### config.mk
export PLATFORM = asap7
export DESIGN_NAME = perceptron_train_ctrl
export DESIGN_NICKNAME = d
export VERILOG_FILES = /design/src/rtl/perceptron_pkg.sv /design/src/rtl/perceptron_train_fifo.sv /design/src/rtl/perceptron_train_ctrl.sv
export SDC_FILE = /design/constraint.sdc
export NUM_CORES = 1
export LEC_CHECK = 0
export ABC_AREA = 1
export BUFFER_PORTS_ARGS = -buffer_cell BUFx2_ASAP7_75t_R
export CAP_MARGIN = 20
export CORE_ASPECT_RATIO = 1.1
export CORE_MARGIN = 0.75
export CORE_UTILIZATION = 50
export CORNER = BC
export CTS_CLUSTER_SIZE = 10
export DETAILED_ROUTE_END_ITERATION = 12
export PLACE_DENSITY = 0.85
export SYNTH_ARGS = -nofsm -noshare
export SYNTH_HDL_FRONTEND = slang
export SYNTH_SLANG_ARGS = --single-unit
### constraint.sdc
# times in ps, capacitances in fF
create_clock -name clk -period 940 [get_ports clk]
set_clock_uncertainty 20 [all_clocks]
set_input_delay 282 -clock clk [delete_from_list [all_inputs] [get_ports clk]]
set_output_delay 282 -clock clk [all_outputs]
set_load 2 [all_outputs]
### src/rtl/perceptron_pkg.sv
// Shared types and geometry for the perceptron predictor training path.
package perceptron_pkg;

    localparam int GHR_WIDTH        = 16;
    localparam int WEIGHT_NUM       = GHR_WIDTH + 1;
    localparam int WEIGHT_ENTRY_NUM = 32;
    localparam int IDX_W            = $clog2(WEIGHT_ENTRY_NUM);
    localparam int WEIGHT_W         = 8;
    localparam int SUM_W            = 13;
    localparam int THETA            = 44;
    localparam int ROW_W            = WEIGHT_NUM * WEIGHT_W;

    typedef logic signed [WEIGHT_W-1:0] weight_t;

    typedef struct packed {
        logic [IDX_W-1:0]        idx;
        logic [GHR_WIDTH-1:0]    ghr;
        logic signed [SUM_W-1:0] sum;
        logic                    outcome;
    } train_rec_t;

    typedef enum logic [1:0] {IDLE, RD, WR} state_t;

    localparam weight_t W_MAX = weight_t'({1'b0, {(WEIGHT_W-1){1'b1}}});
    localparam weight_t W_MIN = weight_t'({1'b1, {(WEIGHT_W-1){1'b0}}});

    // One saturating +/-1 step on a signed weight.
    function automatic weight_t sat_step(weight_t w, logic inc);
        if (inc)
            return (w == W_MAX) ? w : weight_t'(w + weight_t'(1));
        else
            return (w == W_MIN) ? w : weight_t'(w - weight_t'(1));
    endfunction

endpackage

### src/rtl/perceptron_train_fifo.sv
// Small in-order queue of resolved-branch records awaiting training.
module perceptron_train_fifo
    import perceptron_pkg::*;
#(
    parameter int DEPTH = 4
) (
    input  logic       clk,
    input  logic       rst_n,
    input  logic       push,
    input  train_rec_t push_rec,
    input  logic       pop,
    output train_rec_t head,
    output logic       full,
    output logic       empty
);

    localparam int PTR_W = $clog2(DEPTH);

    train_rec_t         mem [DEPTH];
    logic [PTR_W-1:0]   wr_ptr, rd_ptr;
    logic [PTR_W:0]     count;
    logic               do_push, do_pop;

    assign full    = (count == (PTR_W+1)'(DEPTH));
    assign empty   = (count == '0);
    assign do_push = push && !full;
    assign do_pop  = pop && !empty;
    assign head    = mem[rd_ptr];

    always_ff @(posedge clk or negedge rst_n) begin
        if (!rst_n) begin
            wr_ptr <= '0;
            rd_ptr <= '0;
            count  <= '0;
        end else begin
            if (do_push) wr_ptr <= wr_ptr + 1'b1;
            if (do_pop)  rd_ptr <= rd_ptr + 1'b1;
            unique case ({do_push, do_pop})
                2'b10:   count <= count + 1'b1;
                2'b01:   count <= count - 1'b1;
                default: count <= count;
            endcase
        end
    end

    // Storage needs no reset; occupancy alone decides what is valid.
    always_ff @(posedge clk) begin
        if (do_push) mem[wr_ptr] <= push_rec;
    end

endmodule

### src/rtl/perceptron_train_ctrl.sv
// Read-modify-write training sequencer for the perceptron weight array.
// Optional PERCEPTRON_TRAIN_STATS_EN adds saturating train/skip counters.
module perceptron_train_ctrl
    import perceptron_pkg::*;
#(
    parameter int FIFO_DEPTH = 4
) (
    input  logic                    clk,
    input  logic                    rst_n,
    input  logic                    res_valid,
    output logic                    res_ready,
    input  logic [IDX_W-1:0]        res_idx,
    input  logic [GHR_WIDTH-1:0]    res_ghr,
    input  logic signed [SUM_W-1:0] res_sum,
    input  logic                    res_outcome,
    input  logic                    lookup_valid,
    output logic                    arr_rd_en,
    output logic [IDX_W-1:0]        arr_rd_idx,
    input  logic [ROW_W-1:0]        arr_rd_data,
    output logic                    arr_wr_en,
    output logic [IDX_W-1:0]        arr_wr_idx,
    output logic [ROW_W-1:0]        arr_wr_data,
    output logic                    busy,
    output logic [15:0]             train_cnt,
    output logic [15:0]             skip_cnt
);

    train_rec_t push_rec, head;
    logic       fifo_full, fifo_empty, head_valid, pop;

    assign push_rec = '{idx: res_idx, ghr: res_ghr, sum: res_sum, outcome: res_outcome};

    perceptron_train_fifo #(.DEPTH(FIFO_DEPTH)) u_fifo (
        .clk      (clk),
        .rst_n    (rst_n),
        .push     (res_valid),
        .push_rec (push_rec),
        .pop      (pop),
        .head     (head),
        .full     (fifo_full),
        .empty    (fifo_empty)
    );

    assign res_ready  = !fifo_full;
    assign head_valid = !fifo_empty;

    // Magnitude needs one extra bit so the most negative sum stays positive.
    logic signed [SUM_W:0] sum_ext, sum_abs;
    logic                  pred, train;

    assign sum_ext = {head.sum[SUM_W-1], head.sum};
    assign sum_abs = sum_ext[SUM_W] ? -sum_ext : sum_ext;
    assign pred    = !head.sum[SUM_W-1];
    assign train   = (pred != head.outcome) || (sum_abs <= (SUM_W+1)'(THETA));

    // x0 is the constant bias input; xi follows the history snapshot.
    logic [WEIGHT_NUM-1:0] x_bits;
    logic [ROW_W-1:0]      row_upd, row_q;

    assign x_bits = {head.ghr, 1'b1};

    for (genvar i = 0; i < WEIGHT_NUM; i++) begin : g_upd
        assign row_upd[i*WEIGHT_W +: WEIGHT_W] =
            sat_step(weight_t'(arr_rd_data[i*WEIGHT_W +: WEIGHT_W]), x_bits[i] == head.outcome);
    end

    state_t state, state_nxt;
    logic   rd_go, wr_go, skip;

    always_ff @(posedge clk or negedge rst_n) begin
        if (!rst_n) begin
            state <= IDLE;
            row_q <= '0;
        end else begin
            state <= state_nxt;
            if (state == RD) row_q <= row_upd;
        end
    end

    // Head stays in the FIFO until its write retires, so it remains stable across RD/WR.
    always_comb begin
        state_nxt = state;
        rd_go     = 1'b0;
        wr_go     = 1'b0;
        skip      = 1'b0;
        unique case (state)
            IDLE: begin
                if (head_valid) begin
                    if (!train) begin
                        skip = 1'b1;
                    end else if (!lookup_valid) begin
                        rd_go     = 1'b1;
                        state_nxt = RD;
                    end
                end
            end
            RD: state_nxt = WR;
            WR: begin
                if (!lookup_valid) begin
                    wr_go     = 1'b1;
                    state_nxt = IDLE;
                end
            end
            default: state_nxt = IDLE;
        endcase
    end

    assign pop         = skip || wr_go;
    assign arr_rd_en   = rd_go;
    assign arr_rd_idx  = rd_go ? head.idx : '0;
    assign arr_wr_en   = wr_go;
    assign arr_wr_idx  = wr_go ? head.idx : '0;
    assign arr_wr_data = wr_go ? row_q : '0;
    assign busy        = head_valid || (state != IDLE);

`ifdef PERCEPTRON_TRAIN_STATS_EN
    logic [15:0] train_q, skip_q;

    always_ff @(posedge clk or negedge rst_n) begin
        if (!rst_n) begin
            train_q <= '0;
            skip_q  <= '0;
        end else begin
            if (wr_go && train_q != 16'hFFFF) train_q <= train_q + 1'b1;
            if (skip  && skip_q  != 16'hFFFF) skip_q  <= skip_q + 1'b1;
        end
    end

    assign train_cnt = train_q;
    assign skip_cnt  = skip_q;
`else
    assign train_cnt = '0;
    assign skip_cnt  = '0;
`endif

endmodule
* Yosys cells after proc, flatten, opt, wreduce, memory -nomap -nowiden
Memories as Yosys holds them, arrays and structs flattened.
Index checks and enable logic that the tools add are counted.
** Cells by class
- Add/subtract/negate cells :: 39
- $lt $le $gt $ge :: 1
- Equal/unequal tests :: 60
- Multiplexer cells :: 71
- Reductions and logical operators :: 13
** Operators by type and width (number)
- $mux 8 :: 51
- $eq 8x8->1 const B :: 34
- $add 8x2->8 const B :: 17
- $mux 136 :: 1
- $sub 8x2->8 const B :: 17
- $eq 1x1->1 :: 16
- $le 14x7->1 const B :: 1
- $mux 14 :: 1
- $neg 13->14 :: 1
- $mux 1 :: 10
- $mux 5 :: 2
- $mux 2 :: 4
- $ne 2x2->1 const B :: 4
- $pmux 2 s3 :: 1
- $pmux 3 s2 :: 1
- $add 2x1->2 const B :: 2
- $eq 2x1->1 const B :: 2
- $eq 2x2->1 const B :: 2
- $reduce_and 4->1 :: 1
- $reduce_bool 2->1 :: 2
- $add 3x1->3 const B :: 1
- $eq 3x3->1 const B :: 1
- $logic_not 1->1 :: 3
- $logic_not 3->1 :: 1
- 5 further kinds :: 8
** Word-level totals
- Register bits :: 145
- RAM bits :: 140
- Bits of input ports :: 175
- Memories kept :: 1
** Memory list
- u_fifo.mem :: depth 4, width 35, read ports 1, clocked after memory_dff 0, write ports 1, line perceptron_train_fifo.sv:19 : train_rec_t mem [DEPTH];

* Depth between registers and ports, before layout
Gate-level depths: netlist (run 1).
An unclocked memory read counts as a cell.
- Depth in word-level cells :: 12
- Depth in mapped cells :: 20
- Depth with buffers taken out :: 18

* Cells and area by module
From an unflattened synthesis (run 1), not the netlist that was laid out.
** Second synthesis, totals
- Cells, all modules :: 2675
- Area total of the unflattened synthesis :: 320.877 µm²
** Modules (own cells, without submodules)
- perceptron_train_ctrl :: times used 1, cells each 1980, area each 227.404 µm², seq. area each 52.313 µm²
- perceptron_train_fifo :: times used 1, cells each 695, area each 93.472 µm², seq. area each 43.478 µm²

* Worst setup path before layout (run 1)
No wires, ideal clock.
- Path type :: input-to-output
- Start :: input port lookup_valid
- End :: output port arr_wr_data[100]
- Arrival time :: 424.9 ps
- Slack :: 213.1 ps
- Stages on the path :: 7
- Cell sequence :: INVx1 -> AND3x1 -> BUFx2 -> INVx1 -> BUFx2 -> BUFx2 -> NOR2x1
** Between the ends
- Cells in the longest elaborated chain, start to end :: 3
** RTL lines
- start, declared :: line perceptron_train_ctrl.sv:16 : input logic lookup_valid,
- $mux 1 :: line perceptron_train_ctrl.sv:99 : if (!lookup_valid) begin
- $mux 1 :: line perceptron_train_ctrl.sv:86 : unique case (state)
- $mux 136 :: line perceptron_train_ctrl.sv:113 : assign arr_wr_data = wr_go ? row_q : '0;
- end, declared :: line perceptron_train_ctrl.sv:22 : output logic [ROW_W-1:0] arr_wr_data,
Every way passes these cells.

* Worst setup path after layout (run 1)
- Start :: register u_fifo.rd_ptr[1]
- End :: output port arr_rd_idx[4]
** Between the ends
- Cells in the longest elaborated chain, start to end :: 9
** RTL lines
- start, declared :: line perceptron_train_fifo.sv:20 : logic [PTR_W-1:0] wr_ptr, rd_ptr;
- start signal, assigned :: line perceptron_train_fifo.sv:37 : if (do_pop) rd_ptr <= rd_ptr + 1'b1;
- $mem_v2 4x35 *
- $neg 13->14 :: line perceptron_train_ctrl.sv:52 : assign sum_abs = sum_ext[SUM_W] ? -sum_ext : sum_ext;
- $mux 14 :: line perceptron_train_ctrl.sv:52
- $le 14x7->1 :: line perceptron_train_ctrl.sv:54 : assign train = (pred != head.outcome) || (sum_abs <= (SUM_W+1)'(THETA));
- $logic_or 1x1->1 :: line perceptron_train_ctrl.sv:54
- $mux 1 :: line perceptron_train_ctrl.sv:89 : if (!train) begin
- $mux 1 :: line perceptron_train_ctrl.sv:88 : if (head_valid) begin
- $mux 1 :: line perceptron_train_ctrl.sv:86
- $mux 5 * :: line perceptron_train_ctrl.sv:110 : assign arr_rd_idx = rd_go ? head.idx : '0;
- end, declared :: line perceptron_train_ctrl.sv:18 : output logic [IDX_W-1:0] arr_rd_idx,
Mark *: on every way between the ends. The rest lies on a longest branch, timed or not.

==> run summary, run 1 <==
Core Rows = 92
clock buffer depth = 3
antenna-violating nets left = 0
Worst Tran Pin Value = 353 ps
beginning of the worst hold path = row_q[0]
Layout Cells excl Fill = 2918
adder-cell area share of the yosys netlist = 0
Max-cap violations = 0
Hold-fix buffers, CTS = 0
RSZ-0062 raised after global routing = no
Final Hold Vio Count = 0
layout cell share with drive strength beyond 1 = 0.296
post-CTS sizing = 0
Post-CTS Setup Inserts = 0
Cells after DPL = 2870
Slew headroom = -0.102
Mapped Cells = 2305
Core ar. = 565 µm²
pre-CTS WS = 159 ps
status = finished with violations
IO Pins = 357
Crit path top cell by count = NOR2x1
most frequent cells in the layout = 369 x NOR2x1, 334 x BUFx2, 322 x AO21x1
Final period util = 0.878
Post-Syn Area per Cell = 0.123 µm²
Die Ht = 26.5 µm
Skew-Pair Late Insertion Delay = 67 ps
Hold Path Cell Cnt = 1
Seq cells post-synth = 285
final setup margin = 114 ps
routed vias = 21529
Remaining Overflow, GRT = 0
RR Startpoint = state[1]
CP endpoint kind = output pin
reg2reg setup slack = 456 ps
main combinational cell family by area after synthesis = compound AO/OA/AOI/OAI gates
Final min period = 826 ps
die area = 643 µm²
Final Net Count = 2897
drc violations = 0
GRT Total Usage = 0.118
worst min path class = reg2reg
detailed router's first-iteration violation count = 452
r2r worst-path depth = 8
DP HPWL = 4780 µm
Worst VDD drop = 3.65 mV
first-pass GRT wire length = 9970 µm
reg2reg end = row_q[82]
Initial Util = 0.504
fin. max-slew vios = 52
failing checks = slew limit
largest net degree at the start of global routing = 111
die width = 24.2 µm
PD cells = 11900 nW/µm²
Lkg Pwr = 184 nW
hold-critical path endpoint = row_q[0]
maximum clock rate = 1210 MHz
Critical Path Max Stage Delay = 54 ps
startpoint types = flip-flop
CTS root buf = BUFx8
XOR/XNOR share of the synthesized area = 0.0593
TritonCTS buffer count = 34
critical path's slowest cell = INVx4
Via density = 7.38
H-tree Lvls = 2
Final Setup Violations = 0
CP Class = reg2out
WHS = 19.7 ps
# port buffers = 324
crit-path max FO = 67
Clock Sinks = 285
Post-Syn Area = 285 µm²
TNS Setup = 0 ps
worst-path cell chain = BUFx6f, INVx4, NOR2x2, OAI22x1, INVx5, OAI21x1, NAND2x2, NOR3x1, NOR2x1, NAND2x1, NOR2x1, AOI21x1, AOI22x1, AND3x1, AND2x4, BUFx2
Worst-path clk slew = 9 ps
drt pass-1 iters = 4
commonest non-fill, non-tap cell in the layout = NOR2x1
Final GP Congestion = 0.598
Ys Warns = 1
CP required = 638 ps
register area share after synthesis = 0.337
Critical Path AT = 524 ps
complex-gate fraction of the synthesized area = 0.270
ANT cells = 0
Netlist cell types = 40
WL per Instance = 2.21 µm
fin util = 0.575
Layout area overhead = 14.0%
vias in the first global route = 20134
routed wire length = 6440 µm
simple logic cell fraction of the synthesized area = 0.262
TritonCTS clock tree = built
-- flip-flops by register name (all words and copies together) (netlist names) --
signal	flops
u_fifo.wr_ptr	2
state	2
row_q	136
u_fifo.count	3
u_fifo.mem	140
u_fifo.rd_ptr	2
-- worst max-delay path by stage --
stage                                 from          endpoint  slack (ps)
after floorplan               lookup_valid  arr_wr_data[100]         213
after global placement        lookup_valid   arr_wr_data[70]         163
after detailed placement      lookup_valid   arr_wr_data[56]         159
after CTS                 u_fifo.rd_ptr[1]     arr_rd_idx[1]         118
after global routing      u_fifo.rd_ptr[1]     arr_rd_idx[4]          93
final                     u_fifo.rd_ptr[1]     arr_rd_idx[4]         114
-- logic make-up (layout without fill, tap and decap cells) --
| family | after synthesis | in the layout |
|---|---|---|
| compound gates | 731 | 731 |
| buf+inv | 357 | 611 |
| simple gates | 825 | 825 |
| other cells | 2 | 177 |
| xor+xnor | 105 | 105 |
| flops | 285 | 285 |
-- area by class of cell --
| class | instances | area, µm² |
|---|---|---|
| fillers | 2760 | 240 |
| multi-input cells | 1661 | 168 |
| flip-flops and latches | 285 | 95.8 |
| repair buffers | 339 | 25.2 |
| clock buffers | 47 | 11.7 |
| inverters | 224 | 10.0 |
| tie cells | 177 | 7.74 |
| well taps | 184 | 5.37 |
| clock inverters | 1 | 0.146 |
-- cells in the mapped netlist, drive strengths merged --
library cell,count,area [µm²]
OR3,8,0.700
BUF,133,10.5
OR4,6,0.612
INV,224,9.96
NAND2,194,17.1
XOR2,73,11.7
AOI22,49,7.14
AO221,4,0.583
OA211,46,5.37
OA21,123,12.6
OR2,3,0.262
AND2,128,11.5
NAND3,16,2.57
XNOR2,32,5.15
AO32,19,2.22
AOI21,37,4.32
DFFASRHQN,145,55.0
AND3,91,7.96
OAI22,44,6.42
DFFHQN,140,40.8
NOR2,376,33.2
AO22,4,0.525
NOR3,3,0.481
TIELO,1,0.0437
OAI21,83,9.68
AO21,322,28.2
TIEHI,1,0.0437
-- per-layer routing --
metal | global-route usage | routed length [µm] | up-vias
M1 | - | - | 8269
M2 | 0.260 | 2210 | 11640
M3 | 0.240 | 3090 | 1366
M4 | 0.0413 | 826 | 252
M5 | 0.0384 | 315 | 2
M6 | 0 | 0 | 0
M7 | 0 | 0 | -
-- power by group --
part           internal [mW]  switching, mW
combinational           1.02           1.26
clock                  0.343          0.194
sequential             0.847          0.187
total                   2.21           1.64
-- through the flow --
stage | power (mW) | cell area [µm²]
floorplan | 3.01 | 292
global placement | 3.26 | 313
detailed placement | 3.29 | 313
CTS | 3.83 | 325
global route | 3.97 | 325
finish | 3.85 | 325
-- critical path: cells and delay by family (launching register included) --
kind | cells | cell delay (ps)
simple gates | 8 | 142
flops | 1 | 42
buf+inv | 4 | 126
compound gates | 4 | 106
(Power assumes the default switching activity.)
==> run 2: changes to the inputs <==
--- a/config.mk
+++ b/config.mk
@@ -14,6 +14,7 @@
 export CORNER = BC
 export CTS_CLUSTER_SIZE = 10
 export DETAILED_ROUTE_END_ITERATION = 12
+export MAX_ROUTING_LAYER = M5
 export PLACE_DENSITY = 0.85
 export SYNTH_ARGS = -nofsm -noshare
 export SYNTH_HDL_FRONTEND = slang
==> run summary, run 2 (synthesized netlist as in run 1, its figures left out) <==
TritonCTS clock tree = built (unchanged)
most frequent cells in the layout = 369 x NOR2x1, 333 x BUFx2, 322 x AO21x1 (was 369 x NOR2x1, 334 x BUFx2, 322 x AO21x1)
Slew headroom = 0.107 (was -0.102)
fillers = 2779 (was 2760)
critical path's slowest cell = AND3x1 (was INVx4)
RSZ-0062 raised after global routing = no (unchanged)
largest net degree at the start of global routing = 99 (was 111)
GRT Total Usage = 0.154 (was 0.118)
fin. max-slew vios = 0 (was 52)
status = complete, no violations (was finished with violations)
Layout area overhead = 14.1% (was 14.0%)
Via density = 7.33 (was 7.38)
ANT cells = 0 (unchanged)
Core Rows = 92 (unchanged)
worst min path class = reg2reg (unchanged)
max FFs per register = 140 (unchanged)
reg2reg setup slack = 451 ps (was 456 ps)
crit-path max FO = 67 (unchanged)
PD cells = 11800 nW/µm² (was 11900 nW/µm²)
Crit path top cell by count = NOR2x1 (unchanged)
H-tree Lvls = 2 (unchanged)
clock buffer depth = 3 (unchanged)
Skew-Pair Late Insertion Delay = 68 ps (was 67 ps)
M2 WL = 2160 µm (was 2210 µm)
Hold-fix buffers, CTS = 0 (unchanged)
RR Startpoint = u_fifo.rd_ptr[1] (was state[1])
reg2reg end = u_fifo.count[0] (was row_q[82])
layout cell share with drive strength beyond 1 = 0.296 (unchanged)
Final Setup Violations = 0 (unchanged)
largest reg by FF count = u_fifo.mem (unchanged)
startpoint types = flip-flop (unchanged)
antenna-violating nets left = 0 (unchanged)
drt pass-1 iters = 4 (unchanged)
Worst-path clk slew = 9 ps (about the same)
Initial Util = 0.504 (unchanged)
die width = 24.2 µm (unchanged)
Critical Path AT = 544 ps (was 524 ps)
Critical Path Max Stage Delay = 44 ps (was 54 ps)
crit path capture = arr_rd_idx[4] (unchanged)
TNS Setup = 0 ps (unchanged)
r2r worst-path depth = 16 (was 8)
CP required = 638 ps (about the same)
worst-path cell chain = BUFx6f, INVx4, NOR2x2, OAI22x1, INVx5, OAI21x1, NAND2x2, NOR3x1, NOR2x1, NAND2x1, NOR2x1, AOI21x1, AOI22x1, AND3x1, AND2x4, BUFx2 (unchanged)
CP endpoint kind = output pin (unchanged)
DP HPWL = 4810 µm (was 4780 µm)
CTS root buf = BUFx8 (unchanged)
detailed router's first-iteration violation count = 437 (was 452)
CP top delay family = simple AND/OR/NAND/NOR gates (unchanged)
Final Hold Vio Count = 0 (unchanged)
Register Area = 95.8 µm² (unchanged)
IO Pins = 357 (unchanged)
Post-CTS Setup Inserts = 0 (unchanged)
Worst Tran Pin Value = 286 ps (was 353 ps)
WL per Instance = 2.20 µm (was 2.21 µm)
TritonCTS buffer count = 34 (unchanged)
maximum clock rate = 1180 MHz (was 1210 MHz)
Lkg Pwr = 184 nW (about the same)
M3 wire len = 3070 µm (was 3090 µm)
Final min period = 846 ps (was 826 ps)
Worst VDD drop = 3.63 mV (was 3.65 mV)
drc violations = 0 (unchanged)
# port buffers = 324 (unchanged)
biggest regs = u_fifo.mem (140), row_q (136), u_fifo.count (3) (unchanged)
routed wire length = 6420 µm (was 6440 µm)
Die Ht = 26.5 µm (unchanged)
post-CTS sizing = 0 (unchanged)
Core ar. = 565 µm² (unchanged)
Final GP Congestion = 0.659 (was 0.598)
multi-input combinational cell area = 168 µm² (unchanged)
CP Class = reg2out (unchanged)
CP bufs+invs = 4 (unchanged)
Remaining Overflow, GRT = 0 (unchanged)
Final period util = 0.900 (was 0.878)
Final Net Count = 2898 (was 2897)
die area = 643 µm² (unchanged)
vias in the first global route = 20112 (was 20134)
first-pass GRT wire length = 9950 µm (was 9970 µm)
M4 wire len = 874 µm (was 826 µm)
Cells after DPL = 2871 (was 2870)
number of cells on the critical path = 16 (unchanged)
Max-cap violations = 0 (unchanged)
commonest non-fill, non-tap cell in the layout = NOR2x1 (unchanged)
Clock Sinks = 285 (unchanged)
Layout Cells excl Fill = 2918 (unchanged)
crit path from = u_fifo.rd_ptr[1] (unchanged)
routed vias = 21381 (was 21529)
## run 2: changes by cell type in the layout (fill, tap and decap cells not counted)
cell,previous run,this run
BUFx3,11,13
BUFx6f,5,3
BUFx16f,30,31
BUFx2,334,333
## run 2: through the flow
step                instance area (µm²)  utilization  worst slack [ps]  hold WS, ps  power (mW)
detailed placement                  313        0.554               161         19.5        3.29
global route                        325        0.575              70.0         20.9        3.97
finish                              325        0.575              94.4         19.7        3.84
CTS                                 325        0.575               120         19.7        3.83
global placement                    313        0.553               164         19.4        3.26
floorplan                           292            -               213         18.2        3.01
## run 2: power by group
group	internal, mW	switching [mW]
Clock	0.341	0.194
Combinational	1.02	1.25
Sequential	0.847	0.188
Total	2.20	1.64
## run 2: final cells by class
class / instances / area share
clock buffers: 46 / 0.0359
tie cells: 177 / 0.0238
multi-input cells: 1661 / 0.519
well taps: 184 / 0.0165
flip-flops and latches: 285 / 0.295
clock inverters: 1 / 0.000449
inverters: 224 / 0.0309
repair buffers: 340 / 0.0784
## run 2: routing by layer
layer,up-vias,GRT usage,share of wire
M7,-,-,0
M4,255,0.0433,0.14
M5,0,0.0371,0.049
M6,0,-,0
M2,11427,0.258,0.34
M3,1428,0.240,0.48
M1,8271,-,-
## run 2: how the worst min path moves through the flow
stage,cells after the start,start,to
2_1_floorplan,1,row_q[120],row_q[120]
3_3_place_gp,1,row_q[78],row_q[78]
3_5_place_dp,1,row_q[78],row_q[78]
4_1_cts,1,row_q[78],row_q[78]
5_1_grt,1,row_q[78],row_q[78]
6_report,1,row_q[78],row_q[78]
## run 2: worst register-to-register path: stages, from the launching register on
cell and delay (ps):
DFFASRHQNx1 41, BUFx6f 32, INVx4 58, NOR2x2 65
OAI22x1 42, INVx5 26, OAI21x1 37, NAND2x2 22
NOR3x1 13, NOR2x1 12, NAND2x1 8, NOR2x1 9
AOI21x1 13, AOI21x1 23, OAI21x1 20, NAND2x2 18
XNOR2x1 17
